`config.mk`:
```
export PLATFORM = ihp-sg13g2
export DESIGN_NAME = pipeline_hazard_ctrl_flat
export DESIGN_NICKNAME = d
export VERILOG_FILES = /design/src/rtl/pipeline_hazard_ctrl_if.sv /design/src/rtl/pipeline_hazard_ctrl.sv /design/src/flat_wrapper.sv
export SDC_FILE = /design/constraint.sdc
export NUM_CORES = 1
export LEC_CHECK = 0
export BUFFER_PORTS_ARGS = -buffer_cell sg13g2_buf_4
export CAP_MARGIN = 25
export CORE_ASPECT_RATIO = 0.8
export CORE_MARGIN = 25
export CORE_UTILIZATION = 45
export DETAILED_ROUTE_END_ITERATION = 16
export GPL_ROUTABILITY_DRIVEN = 0
export HOLD_SLACK_MARGIN = 0.05
export PLACE_DENSITY = 0.7
export REMOVE_ABC_BUFFERS = 1
export SLEW_MARGIN = 10
export SYNTH_ARGS = -nofsm -noshare
export SYNTH_HDL_FRONTEND = slang
export SYNTH_SLANG_ARGS = --single-unit
```
`constraint.sdc`:
```
create_clock -name clk -period 1.28 [get_ports clk]
set_input_delay 0.064 -clock clk [delete_from_list [all_inputs] [get_ports clk]]
set_output_delay 0.064 -clock clk [all_outputs]
set_load 0.05 [all_outputs]
```
`src/rtl/pipeline_hazard_ctrl_if.sv`:
```
// Pipeline status in / sequencing strobes out for the hazard controller.
// master = pipeline side driving status, slave = the controller.
interface pipeline_hazard_ctrl_if #(
   parameter int CNT_W = 16
);
   logic [4:0]       id_rs;
   logic [4:0]       id_rt;
   logic             id_uses_rt;
   logic             id_jump;
   logic             ex_memread;
   logic [4:0]       ex_rt;
   logic             ex_branch_taken;
   logic             mem_req;
   logic             mem_ready;
   logic             pc_write;
   logic             ifid_write;
   logic             ifid_flush;
   logic             idex_bubble;
   logic             idex_flush;
   logic             exmem_hold;
   logic             mem_timeout;
   logic [CNT_W-1:0] stall_count;

   modport master (
      output id_rs, id_rt, id_uses_rt, id_jump, ex_memread, ex_rt,
             ex_branch_taken, mem_req, mem_ready,
      input  pc_write, ifid_write, ifid_flush, idex_bubble, idex_flush,
             exmem_hold, mem_timeout, stall_count
   );

   modport slave (
      input  id_rs, id_rt, id_uses_rt, id_jump, ex_memread, ex_rt,
             ex_branch_taken, mem_req, mem_ready,
      output pc_write, ifid_write, ifid_flush, idex_bubble, idex_flush,
             exmem_hold, mem_timeout, stall_count
   );
endinterface

```
`src/rtl/pipeline_hazard_ctrl.sv`:
```
// Hazard/stall controller for the five-stage pipeline: Mealy strobes for PC,
// IF/ID, ID/EX, EX/MEM from load-use, branch/jump redirects and memory waits.
module pipeline_hazard_ctrl #(
   parameter int MEM_TIMEOUT = 15,
   parameter int CNT_W       = 16
) (
   input logic                   clk,
   input logic                   reset,
   pipeline_hazard_ctrl_if.slave bus
);
   localparam int WC_W = (MEM_TIMEOUT < 1) ? 1 : $clog2(MEM_TIMEOUT + 1);
   localparam logic [WC_W-1:0] WC_MAX = WC_W'(MEM_TIMEOUT);

   typedef enum logic [1:0] {RUN, MEM_WAIT, REDIRECT} state_t;

   state_t           r_state;
   state_t           w_state_nxt;
   logic [WC_W-1:0]  r_wait_cnt;
   logic [WC_W-1:0]  w_wait_nxt;
   logic             r_mem_timeout;
   logic [CNT_W-1:0] r_stall_cnt;

   logic w_load_use, w_mem_stall, w_frozen;
   logic w_pc_write, w_ifid_write, w_ifid_flush;
   logic w_idex_bubble, w_idex_flush, w_exmem_hold;

   assign w_load_use  = bus.ex_memread && (bus.ex_rt != 5'd0) &&
                        ((bus.ex_rt == bus.id_rs) ||
                         (bus.id_uses_rt && (bus.ex_rt == bus.id_rt)));
   assign w_mem_stall = bus.mem_req && !bus.mem_ready;
   // Once waiting, only mem_ready releases the freeze; mem_req is not re-checked.
   assign w_frozen    = (r_state == MEM_WAIT) && !bus.mem_ready;

   always_comb begin
      w_state_nxt   = RUN;
      w_pc_write    = 1'b0;
      w_ifid_write  = 1'b0;
      w_ifid_flush  = 1'b0;
      w_idex_bubble = 1'b0;
      w_idex_flush  = 1'b0;
      w_exmem_hold  = 1'b0;
      if (!reset) begin
         w_state_nxt = RUN;
      end else if (w_frozen || w_mem_stall) begin
         w_exmem_hold = 1'b1;
         w_state_nxt  = MEM_WAIT;
      end else if (bus.ex_branch_taken) begin
         w_pc_write   = 1'b1;
         w_ifid_flush = 1'b1;
         w_idex_flush = 1'b1;
         w_state_nxt  = REDIRECT;
      end else if (r_state != REDIRECT && w_load_use) begin
         w_idex_bubble = 1'b1;
      end else if (r_state != REDIRECT && bus.id_jump) begin
         w_pc_write   = 1'b1;
         w_ifid_write = 1'b1;
         w_ifid_flush = 1'b1;
      end else begin
         w_pc_write   = 1'b1;
         w_ifid_write = 1'b1;
      end
   end

   always_comb begin
      w_wait_nxt = '0;
      if (w_frozen) begin
         w_wait_nxt = (r_wait_cnt == WC_MAX) ? r_wait_cnt : r_wait_cnt + 1'b1;
      end
   end

   always_ff @(posedge clk) begin
      if (!reset) begin
         r_state       <= RUN;
         r_wait_cnt    <= '0;
         r_mem_timeout <= 1'b0;
         r_stall_cnt   <= '0;
      end else begin
         r_state    <= w_state_nxt;
         r_wait_cnt <= w_wait_nxt;
         if (w_frozen && (w_wait_nxt == WC_MAX)) r_mem_timeout <= 1'b1;
         if (!w_pc_write && (r_stall_cnt != {CNT_W{1'b1}}))
            r_stall_cnt <= r_stall_cnt + 1'b1;
      end
   end

   assign bus.pc_write    = w_pc_write;
   assign bus.ifid_write  = w_ifid_write;
   assign bus.ifid_flush  = w_ifid_flush;
   assign bus.idex_bubble = w_idex_bubble;
   assign bus.idex_flush  = w_idex_flush;
   assign bus.exmem_hold  = w_exmem_hold;
   assign bus.mem_timeout = r_mem_timeout;
   assign bus.stall_count = r_stall_cnt;
endmodule

```
`src/flat_wrapper.sv`:
```
// flat-port wrapper written by rule: the top's interface ports become plain ports
module pipeline_hazard_ctrl_flat 
#(
   parameter int MEM_TIMEOUT = 15,
   parameter int CNT_W       = 16
)
  (clk, reset, bus_id_rs, bus_id_rt, bus_id_uses_rt, bus_id_jump, bus_ex_memread, bus_ex_rt, bus_ex_branch_taken, bus_mem_req, bus_mem_ready, bus_pc_write, bus_ifid_write, bus_ifid_flush, bus_idex_bubble, bus_idex_flush, bus_exmem_hold, bus_mem_timeout, bus_stall_count);
  pipeline_hazard_ctrl_if #(.CNT_W(CNT_W)) bus_i ();
  input logic clk;
  input logic reset;
  input wire logic [$bits(bus_i.id_rs)-1:0] bus_id_rs;
  input wire logic [$bits(bus_i.id_rt)-1:0] bus_id_rt;
  input wire logic [$bits(bus_i.id_uses_rt)-1:0] bus_id_uses_rt;
  input wire logic [$bits(bus_i.id_jump)-1:0] bus_id_jump;
  input wire logic [$bits(bus_i.ex_memread)-1:0] bus_ex_memread;
  input wire logic [$bits(bus_i.ex_rt)-1:0] bus_ex_rt;
  input wire logic [$bits(bus_i.ex_branch_taken)-1:0] bus_ex_branch_taken;
  input wire logic [$bits(bus_i.mem_req)-1:0] bus_mem_req;
  input wire logic [$bits(bus_i.mem_ready)-1:0] bus_mem_ready;
  output wire logic [$bits(bus_i.pc_write)-1:0] bus_pc_write;
  output wire logic [$bits(bus_i.ifid_write)-1:0] bus_ifid_write;
  output wire logic [$bits(bus_i.ifid_flush)-1:0] bus_ifid_flush;
  output wire logic [$bits(bus_i.idex_bubble)-1:0] bus_idex_bubble;
  output wire logic [$bits(bus_i.idex_flush)-1:0] bus_idex_flush;
  output wire logic [$bits(bus_i.exmem_hold)-1:0] bus_exmem_hold;
  output wire logic [$bits(bus_i.mem_timeout)-1:0] bus_mem_timeout;
  output wire logic [$bits(bus_i.stall_count)-1:0] bus_stall_count;
  assign bus_i.id_rs = bus_id_rs;
  assign bus_i.id_rt = bus_id_rt;
  assign bus_i.id_uses_rt = bus_id_uses_rt;
  assign bus_i.id_jump = bus_id_jump;
  assign bus_i.ex_memread = bus_ex_memread;
  assign bus_i.ex_rt = bus_ex_rt;
  assign bus_i.ex_branch_taken = bus_ex_branch_taken;
  assign bus_i.mem_req = bus_mem_req;
  assign bus_i.mem_ready = bus_mem_ready;
  assign bus_pc_write = bus_i.pc_write;
  assign bus_ifid_write = bus_i.ifid_write;
  assign bus_ifid_flush = bus_i.ifid_flush;
  assign bus_idex_bubble = bus_i.idex_bubble;
  assign bus_idex_flush = bus_i.idex_flush;
  assign bus_exmem_hold = bus_i.exmem_hold;
  assign bus_mem_timeout = bus_i.mem_timeout;
  assign bus_stall_count = bus_i.stall_count;
  pipeline_hazard_ctrl #(.MEM_TIMEOUT(MEM_TIMEOUT), .CNT_W(CNT_W)) u_core (.clk(clk), .reset(reset), .bus(bus_i));
endmodule
```
Word-level counts from Yosys, hierarchy flattened
Index checks and enable logic that the tools add are counted.
{"block": "word_totals", "ff_bits": 23, "elab_cells": 55}
{"block": "op_classes", "add_sub_neg": 2, "n_eq_ne": 7, "mux": 25, "n_bitwise": 1, "n_reduce_logical": 15}
{"op": "$mux W1", "n": 22}
{"op": "$add A16 B1 Y16 const B", "n": 1}
{"op": "$ne A16 B16 Y1 const B", "n": 1}
{"op": "$eq A5 B5 Y1", "n": 2}
{"op": "$logic_and A1 B1 Y1", "n": 9}
{"op": "$eq A4 B4 Y1 const B", "n": 2}
{"op": "$mux W4", "n": 2}
{"op": "$reduce_bool A5 Y1", "n": 1}
{"op": "$add A4 B1 Y4 const B", "n": 1}
{"op": "$eq A2 B1 Y1 const B", "n": 1}
{"op": "$logic_not A1 Y1", "n": 2}
{"op": "$logic_or A1 B1 Y1", "n": 2}
{"op": "$mux W2", "n": 1}
{"op": "$ne A2 B2 Y1 const B", "n": 1}
{"op": "$reduce_or A2 Y1", "n": 1}
{"op": "$not A1 Y1", "n": 1}

Depth between registers and ports, before layout
Gate-level depths: netlist of run 1.
{"block": "depth", "ltp_word": 11, "ltp_mapped": 8, "ltp_nobuf": 6}

Worst setup path before layout of run 1
Ideal clock, no wire load.
{"block": "synth_path", "path_kind": "flip-flop to flip-flop", "start": "register u_core.r_stall_cnt[2], in the netlist u_core.bus.stall_count[2]", "end": "register u_core.r_stall_cnt[11], in the netlist u_core.bus.stall_count[11]", "setup_time_ns": 0.118, "arrival_ns": 1.163, "slack_ns": -0.001, "path_stages_with_launch": 6, "n_path_buf": 0, "synth_period_minus_slack_ns": 1.281, "path_cell_list": "dfrbpq_1 -> nand4_1 -> or3_1 -> nor2_1 -> nand4_1 -> mux2_1"}
{"block": "synth_between", "elab_chain_len": 2, "elab_cells_between_ends": 3}
{"item": "from (decl)", "line": "pipeline_hazard_ctrl.sv:21", "source": "logic [CNT_W-1:0] r_stall_cnt;"}
{"item": "from (signal assigned)", "line": "pipeline_hazard_ctrl.sv:82", "source": "r_stall_cnt <= r_stall_cnt + 1'b1;"}
{"item": "branches (longest 2 deep; another with $add A16 B1 Y16)"}
Several ways; the timed one is not identified.
A chain may end at the register's enable or synchronous reset.

Final worst setup path of run 1
{"block": "layout_path", "start": "input port bus_mem_ready", "end": "register u_core.r_stall_cnt[14], in the netlist u_core.bus.stall_count[14]"}
{"block": "layout_between", "elab_chain_len": 7, "elab_cells_between_ends": 8}
{"item": "from (decl)", "line": "flat_wrapper.sv:19", "source": "input wire logic [$bits(bus_i.mem_ready)-1:0] bus_mem_ready;"}
{"item": "$logic_not A1 Y1 (*)", "line": "pipeline_hazard_ctrl.sv:30, pipeline_hazard_ctrl.sv:32"}
{"item": "$logic_and A1 B1 Y1, on equally long branches", "line": "pipeline_hazard_ctrl.sv:32, pipeline_hazard_ctrl.sv:30"}
{"item": "$logic_or A1 B1 Y1 (*)", "line": "pipeline_hazard_ctrl.sv:44", "source": "end else if (w_frozen || w_mem_stall) begin"}
{"item": "$mux W1 (*)", "line": "pipeline_hazard_ctrl.sv:44"}
{"item": "$mux W1 (*)", "line": "pipeline_hazard_ctrl.sv:42", "source": "if (!reset) begin"}
{"item": "$logic_not A1 Y1 (*)", "line": "pipeline_hazard_ctrl.sv:81", "source": "if (!w_pc_write && (r_stall_cnt != {CNT_W{1'b1}}))"}
{"item": "$logic_and A1 B1 Y1 (*)", "line": "pipeline_hazard_ctrl.sv:81"}
Mark *: on every way between the ends. The rest lies on a longest branch, timed or not.

==> flow_metrics.py, run 1 <==
metrics = {
    "setup_path": {
        "crit_start": "bus_mem_ready",
        "cp-start-kind": "primary input",
        "endpoint_kind": "register",
        "cp_data_required_time_ps": 1360,
        "reg2reg_from": "u_core.bus.stall_count[6]$_SDFFE_PN0P_",
        "max_stage_delay_ps": 360,
        "crit_family": "buffers and inverters",
        "crit_type": "primary input to register",
        "path_buf_inv": 5,
        "path_cells": "dlygate4sd3_1, buf_4, inv_1, o21ai_1, and2_1, o21ai_1, buf_2, buf_1, nand3_1, mux2_1",
        "critical_path.most_common_cell": "o21ai_1",
        "crit_fanout": 6,
        "critPathSlowestCell": "dlygate4sd3_1",
        "critical_path_arrival_ps": 1320,
    },
    "timing": {
        "tightestPinTransition_ps": 191,
        "finalWorstSetupSlack_ps": 35.2,
        "fin_skew_ps": 4.74,
        "fin_crit_ps": 1240,
        "fin_crit_sh": 0.973,
        "tns_ps": 0,
        "hold_violations": 0,
        "max-slew-margin-rel": 0.924,
        "drv_fanout": 0,
        "fmax_ghz": 0.803,
        "setup_viol": 0,
        "drv_slew": 0,
    },
    "die": {
        "rows": 17,
        "ios": 46,
        "tap_cells": 0,
        "core_area_um2": 5370,
        "initial_core_util": 0.476,
        "die_y_um": 117,
        "die_w_um": 134,
        "die-area_um2": 15800,
    },
    "logic_synthesis": {
        "ys_seq_elements": 23,
        "yosys_warnings": 1,
        "ys_types": 31,
        "synth_ff_type": "dfrbpq_1",
        "synth-seq-area-share": 0.441,
        "synth_cells": 167,
        "avgSynthCellArea_um2": 15.3,
        "netlist_area_um2": 2550,
    },
    "routing": {
        "drc": 0,
        "dr.pass1.iters": 4,
        "ant_nets": 0,
        "drt_iter0_markers": 100,
        "vias_per_cell": 5.23,
        "routedWlPerCell_um": 21.9,
        "finalWirelength_um": 5720,
        "vias": 1364,
    },
    "power": {
        "leakagePower_nw": 132,
        "peakVddDrop_mv": 2.29,
        "pwr-share-clk": 0.206,
        "p_per_area_nw_per_um2": 408,
        "seq_power_share": 0.669,
        "switchingPower_uw": 259,
        "p_comb_frac": 0.125,
        "internal-power_mw": 1.21,
        "switching_share": 0.176,
    },
    "hold_path": {
        "worstHoldStart": "bus_ex_branch_taken",
        "hold_path_class": "primary input to register",
    },
    "clocking": {
        "htree_levels": 2,
        "path_clk_slew_ps": 40,
        "insertion_delay_ps": 190,
        "cts_buffers": 5,
        "cts_sinks": 23,
        "cts_tree": "built",
        "cts_root_buffer": "buf_4",
        "clock_path_buffers": 2,
    },
    "final_layout": {
        "nets": 285,
        "final_cell_mix": "buf_4 (51), dfrbpq_1 (23), tiehi (23), buf_1 (20)",
        "synthToLayoutAreaGrowth_pct": 41.1,
        "diodes": 0,
        "mostFrequentLayoutCell": "buf_4",
        "drive_above_1_share": 0.241,
    },
    "global_route": {
        "grt_pass1_wl_um": 8910,
        "overflow": 0,
        "grt_pass1_vias": 1441,
        "grt_usage": 0.0511,
        "grt_max_degree": 9,
        "antenna_found_initial": 0,
    },
    "place": {
        "pre_cts_ws_ps": -20.5,
        "io_buffers": 45,
        "dpl.hpwl_um": 4740,
    },
    "run": {
        "maxCapViolations": 0,
    },
    "run_status": {
        "status": "completed",
    },
}
[registers in the layout, summed over array words and instances (netlist names)]
name                    flops
u_core.bus.stall_count     16
u_core.r_wait_cnt           4
u_core.r_state              2
u_core.bus.mem_timeout      1
[logic make-up (layout without fill, tap and decap cells)]
| logic type | after synthesis | after routing | share of synthesized area |
|---|---|---|---|
| compound gates | 28 | 28 | 0.112 |
| buf+inv | 22 | 94 | 0.0661 |
| xor+xnor | 10 | 10 | 0.0568 |
| other cells | 1 | 23 | 0.00284 |
| simple gates | 78 | 78 | 0.286 |
| flops | 23 | 23 | 0.441 |
| mux | 5 | 5 | 0.0355 |
[tightest hold or removal path, cell delays in order]
cell	delay, ps
buf_4	60
inv_1	70
nor2_1	50
[power by group through the flow]
stage          Clock (mW)  Sequential [mW]  Combinational, mW
6_report            0.303            0.984              0.184
5_1_grt             0.351            0.982              0.199
4_1_cts             0.316            0.983              0.179
3_5_place_dp            0            0.996              0.177
3_3_place_gp            0            0.996              0.172
2_1_floorplan           0             1.01             0.0773
[cell type report]
cell class	count	area [µm²]
sequential	23	1130
clock buffer	5	72.6
multi-input combinational	121	1270
fill	270	1760
clock inverter	1	5.44
inverter	17	92.5
timing repair buffer	71	865
tie	23	167
[synthesized netlist by cell type (all sizes together) (2+ instances only)]
cell / count / area (µm²)
dfrbpq: 23 / 1130
nor2: 19 / 138
nand3: 18 / 163
inv: 17 / 92.5
a21oi: 16 / 145
nor3: 10 / 98.0
xor2: 9 / 131
nand4: 8 / 87.1
a21o: 7 / 88.9
and2: 7 / 63.5
buf: 5 / 76.2
mux2: 5 / 90.7
nand2: 4 / 29.0
o21ai: 3 / 27.2
and4: 2 / 29.0
nand2b: 2 / 18.1
nor2b: 2 / 21.8
nor4: 2 / 32.7
[routing by layer]
metal | vias to the layer above | wire (µm) | global-route usage
Metal1 | 760 | - | -
Metal5 | - | 0 | 0
Metal2 | 578 | 2910 | 0.119
Metal4 | 0 | 114 | 0
Metal3 | 26 | 2690 | 0.0886
[metrics by stage]
| step | utilization | cell area [µm²] | std cells | power [mW] | hold slack (ps) |
|---|---|---|---|---|---|
| after global routing | 0.671 | 3600 | 261 | 1.53 | 84.3 |
| after detailed placement | 0.638 | 3420 | 247 | 1.17 | 208 |
| final | 0.671 | 3600 | 261 | 1.47 | 81.9 |
| after global placement | 0.638 | 3420 | 247 | 1.17 | 207 |
| after CTS | 0.656 | 3520 | 254 | 1.48 | 75.1 |
| after floorplan | - | 2640 | 184 | 1.08 | 123 |
[repair_timing]
action	CTS	global route
setup buffers	0	7
setup endpoints to repair	0	12
resized for setup	0	7
hold endpoints to repair	1	0
hold buffers	1	0
[final timing paths]
kind / cells past startpoint / slack, ps / to
setup / recovery: 10 / 40 / u_core.bus.stall_count[14]$_SDFFE_PN0P_
hold / removal: 3 / 80 / u_core.r_state[1]$_SDFF_PP0_
setup reg to reg: 6 / 70 / u_core.bus.stall_count[14]$_SDFFE_PN0P_
hold reg to reg: 2 / 320 / u_core.r_wait_cnt[3]$_SDFF_PN0_
Power figures use the tool's default switching activity.
==> inputs of run 2 (changes only) <==
==> constraint.sdc (replaced) <==
create_clock -name clk -period 1.28 [get_ports clk]
set_input_delay 0.192 -clock clk [delete_from_list [all_inputs] [get_ports clk]]
set_output_delay 0.192 -clock clk [all_outputs]
set_load 0.05 [all_outputs]
==> run 2 against run 1 <==
  * Final cell count increased by 3.4%
  * Clock skew increased by 2.2 ps
  * Worst hold slack improved by 57 ps
  * Total power increased by 2.8%
  * Via count increased by 7.0%
  * Combinational power increased by 20%
  * Critical endpoint is now bus_ifid_write
  * Critical path type is now register to output port
==> flow_metrics.py, run 2 (synthesized netlist as in run 1, its figures left out) <==
metrics = {
    "run_status": {
        "status": "completed",
    },
    "global_route": {
        "grt_pass1_wl_um": 9130,
        "grt_usage": 0.0518,
        "grt_pass1_vias": 1492,
        "antenna_found_initial": 0,
        "overflow": 0,
        "grt_max_degree": 9,
    },
    "setup_path": {
        "crit_fanout": 2,
        "path_cells": "nor2b_2, o21ai_1, and2_1, buf_1, and3_1, buf_8",
        "critical_path_arrival_ps": 1070,
        "cp-start-kind": "register",
        "endpoint_kind": "output port",
        "path_buf_inv": 2,
        "crit_family": "simple AND/OR/NAND/NOR gates",
        "cp_data_required_time_ps": 1090,
        "max_stage_delay_ps": 190,
        "crit_type": "register to output port",
        "critPathSlowestCell": "dfrbpq_1",
    },
    "place": {
        "dpl.hpwl_um": 4880,
        "io_buffers": 45,
        "post_dp_cell_area_um2": 3460,
    },
    "clocking": {
        "insertion_delay_ps": 190,
        "cts_tree": "built",
        "cts_buffers": 5,
        "holdBufCountCts": 0,
        "cts_root_buffer": "buf_4",
        "path_clk_slew_ps": 50,
        "clock_path_buffers": 2,
        "htree_levels": 2,
        "cts_sinks": 23,
    },
    "timing": {
        "fmax_ghz": 0.790,
        "drv_slew": 0,
        "fin_skew_ps": 6.91,
        "drv_fanout": 0,
        "tightestPinTransition_ps": 173,
        "fin_crit_sh": 0.989,
        "fin_crit_ps": 1270,
        "hold_violations": 0,
        "max-slew-margin-rel": 0.931,
        "rsz0062_at_grt": "yes",
        "setup_viol": 0,
    },
    "final_layout": {
        "largest_reg_flops": 16,
        "diodes": 0,
        "final_cell_area_um2": 3840,
        "nets": 294,
        "fillers": 257,
        "drive_above_1_share": 0.252,
        "synthToLayoutAreaGrowth_pct": 50.3,
        "mostFrequentLayoutCell": "buf_4",
        "final_cell_mix": "buf_4 (43), buf_1 (30), dfrbpq_1 (23), tiehi (23), nand3_1 (18)",
    },
    "run": {
        "maxCapViolations": 0,
    },
    "power": {
        "switchingPower_uw": 270,
        "switching_share": 0.179,
        "internal-power_mw": 1.24,
        "pwr-share-clk": 0.203,
        "leakagePower_nw": 124,
        "p_comb_frac": 0.146,
        "seq_power_share": 0.651,
        "p_per_area_nw_per_um2": 394,
        "power_mw": 1.51,
        "peakVddDrop_mv": 5.42,
    },
    "routing": {
        "routedWlPerCell_um": 22.7,
        "dr.pass1.iters": 4,
        "drc": 0,
        "vias": 1460,
        "ant_nets": 0,
        "finalWirelength_um": 6120,
        "drt_iter0_markers": 62,
        "vias_per_cell": 5.41,
    },
    "hold_path": {
        "hold_path_class": "primary input to register",
    },
    "die": {
        "die-area_um2": 15800,
        "tap_cells": 0,
        "rows": 17,
        "initial_core_util": 0.476,
        "ios": 46,
        "die_y_um": 117,
        "die_w_um": 134,
        "core_area_um2": 5370,
    },
}
[run 2: power groups by stage]
stage                     Sequential, mW  Clock, mW  Combinational, mW
after CTS                          0.982      0.323              0.181
after floorplan                     1.01          0             0.0773
after global placement             0.996          0              0.176
after global routing               0.983      0.357              0.236
final                              0.984      0.307              0.221
after detailed placement           0.996          0              0.180
[run 2: cell type report]
cell class | count | area [µm²] | area share
Clock buffer | 5 | 72.6 | 0.0189
Clock inverter | 1 | 5.44 | 0.00142
Inverter | 17 | 98.0 | 0.0255
Multi-Input combinational cell | 121 | 1300 | 0.337
Tie cell | 23 | 167 | 0.0435
Sequential cell | 23 | 1130 | 0.293
Timing Repair Buffer | 80 | 1070 | 0.280
[run 2: metal layers]
layer   track usage  vias to the layer above  wire (µm)
Metal1            -                      785          -
Metal3       0.0945                       28       2960
Metal5            0                        -          0
Metal4            0                        0         79
Metal2        0.114                      647       3080
[run 2: path summary, 6_finish.rpt]
path                                       endpoint  cells after the start                            start  slack (ps)
max                                  bus_ifid_write                      6     u_core.r_state[0]$_SDFF_PN0_          10
min                    u_core.r_state[0]$_SDFF_PN0_                      2                    bus_mem_ready         140
max reg2reg  u_core.bus.stall_count[4]$_SDFFE_PN0P_                      9     u_core.r_state[0]$_SDFF_PN0_          60
min reg2reg         u_core.r_wait_cnt[3]$_SDFF_PN0_                      2  u_core.r_wait_cnt[3]$_SDFF_PN0_         330
[run 2: per-stage QoR]
step                      setup WS [ps]  hold slack, ps  utilization  std cells  setup TNS, ps
after CTS                         0.799             129        0.660        257              0
final                              14.1             139        0.715        270              0
after global placement            -1.16             302        0.644        251          -2.19
after detailed placement          -48.5             316        0.644        251           -246
after global routing              -76.7             124        0.715        270           -624
after floorplan                    -485             251            -        184          -5790
[run 2: what timing repair did]
action,CTS,global route
resized for setup,1,21
setup endpoints to repair,1,15
setup buffers,0,14
pin swaps,1,14
==> inputs of run 3 (changes only) <==
RECOVER_POWER = 25   (was unset)
==> run 3 against run 2 <==
  * Non-clock buffer count is the same
  * Die area is the same
  * Via count grew 0.75%
  * First-iteration DRC count grew 6.5%
  * Critical endpoint unchanged
  * Clock power is essentially flat
  * Sequential share of layout area grew 0.39 points
  * Worst hold slack lost 0.70 ps
  * Maximum frequency is essentially flat
  * Largest cell class unchanged
==> flow_metrics.py, run 3 (synthesized netlist as in run 1, its figures left out) <==
metrics = {
    "routing": {
        "ant_nets": 0,
        "dr.pass1.iters": 4,
        "vias_per_cell": 5.45,
        "finalWirelength_um": 6130,
        "routedWlPerCell_um": 22.7,
        "drc": 0,
        "vias": 1471,
        "drt_iter0_markers": 66,
    },
    "global_route": {
        "grt_pass1_vias": 1492,
        "grt_max_degree": 9,
        "grt_pass1_wl_um": 9130,
        "antenna_found_initial": 0,
        "overflow": 0,
        "grt_usage": 0.0518,
    },
    "die": {
        "core_area_um2": 5370,
        "initial_core_util": 0.476,
        "tap_cells": 0,
        "rows": 17,
        "ios": 46,
        "die_w_um": 134,
        "die-area_um2": 15800,
        "die_y_um": 117,
    },
    "run": {
        "maxCapViolations": 0,
    },
    "final_layout": {
        "largest_reg_flops": 16,
        "instances_no_fill": 270,
        "nets": 294,
        "synthToLayoutAreaGrowth_pct": 48.3,
        "diodes": 0,
        "drive_above_1_share": 0.226,
        "final_cell_mix": "buf_1 (37), buf_4 (36), dfrbpq_1 (23), tiehi (23), nand3_1 (18)",
        "final_cell_area_um2": 3790,
        "mostFrequentLayoutCell": "buf_1",
    },
    "place": {
        "pre_cts_ws_ps": -48.5,
        "post_dp_cell_area_um2": 3460,
        "placedCellCount": 251,
        "dpl.hpwl_um": 4880,
        "io_buffers": 45,
    },
    "setup_path": {
        "cp_data_required_time_ps": 1090,
        "endpoint_kind": "output port",
        "cp-start-kind": "register",
        "crit_fanout": 2,
        "rr_worst_depth": 9,
        "critical_path_arrival_ps": 1070,
        "crit_type": "register to output port",
    },
    "clocking": {
        "cts_sinks": 23,
        "cts_buffers": 5,
        "clock_path_buffers": 2,
        "cts_tree": "built",
        "insertion_delay_ps": 200,
        "path_clk_slew_ps": 50,
        "htree_levels": 2,
        "cts_root_buffer": "buf_4",
    },
    "hold_path": {
        "hold_path_class": "primary input to register",
        "holdPathStages": 2,
    },
    "timing": {
        "tightestPinTransition_ps": 232,
        "rsz0062_at_grt": "yes",
        "hold_violations": 0,
        "fin_crit_sh": 0.989,
        "fin_crit_ps": 1270,
        "drv_slew": 0,
        "fmax_ghz": 0.790,
        "fin_skew_ps": 7.89,
        "finalWorstSetupSlack_ps": 14.0,
        "max-slew-margin-rel": 0.907,
        "setup_viol": 0,
        "drv_fanout": 0,
    },
    "power": {
        "peakVddDrop_mv": 5.44,
        "p_per_area_nw_per_um2": 400,
        "leakagePower_nw": 125,
    },
    "run_status": {
        "status": "completed",
    },
}
[run 3: cell types whose count changed in the layout (fill, tap and decap cells not counted)]
| cell | before | now |
|---|---|---|
| buf_1 | 30 | 37 |
| buf_4 | 43 | 36 |
[run 3: routing by layer]
layer   GRT usage  up-vias  routed length (µm)  part of all wire
Metal1          -      780                   -                 -
Metal2      0.114      657                3050              0.50
Metal3     0.0945       34                2970              0.48
Metal5          0        -                   0                 0
Metal4          0        0                 100             0.016
[run 3: path summary, 6_finish.rpt]
check / from / to / slack (ps)
min: bus_mem_ready / u_core.r_state[0]$_SDFF_PN0_ / 140
min reg2reg: u_core.bus.stall_count[12]$_SDFFE_PN0P_ / u_core.bus.stall_count[12]$_SDFFE_PN0P_ / 330
max reg2reg: u_core.r_state[0]$_SDFF_PN0_ / u_core.bus.stall_count[4]$_SDFFE_PN0P_ / 60
max: u_core.r_state[0]$_SDFF_PN0_ / bus_ifid_write / 10
[run 3: per-stage QoR]
stage               setup TNS [ps]  hold WS (ps)  power [mW]  utilization
CTS                              0           129        1.49        0.660
global placement             -2.19           302        1.17        0.644
detailed placement            -246           316        1.18        0.644
finish                           0           138        1.51        0.706
floorplan                    -5790           251        1.08            -
global route                  -624           124        1.57        0.706
[run 3: critical path, stage by stage, from the launching register on]
cell      delay [ps]
dfrbpq_1         190
nor2b_2           90
o21ai_1          140
and2_1           140
buf_1             70
and3_1           140
buf_8            100
[run 3: area by class of cell]
class                           count  area, µm²
Fill cell                         264       1580
Timing Repair Buffer               80       1020
Sequential cell                    23       1130
Multi-Input combinational cell    121       1300
Tie cell                           23        167
Inverter                           17       98.0
Clock inverter                      1       5.44
Clock buffer                        5       72.6
[run 3: power by group]
group          total [mW]  switching (mW)  internal (mW)
Sequential          0.984         0.00368          0.980
Clock               0.310           0.163          0.147
Combinational       0.220           0.106          0.114
Total                1.51           0.273           1.24
[run 3: what timing repair did]
item	4_1_cts	5_1_grt
gates resized for setup	1	21
setup endpoints to repair	1	15
hold buffers	0	0
setup buffers	0	14
pin swaps	1	14
cloned	0	0
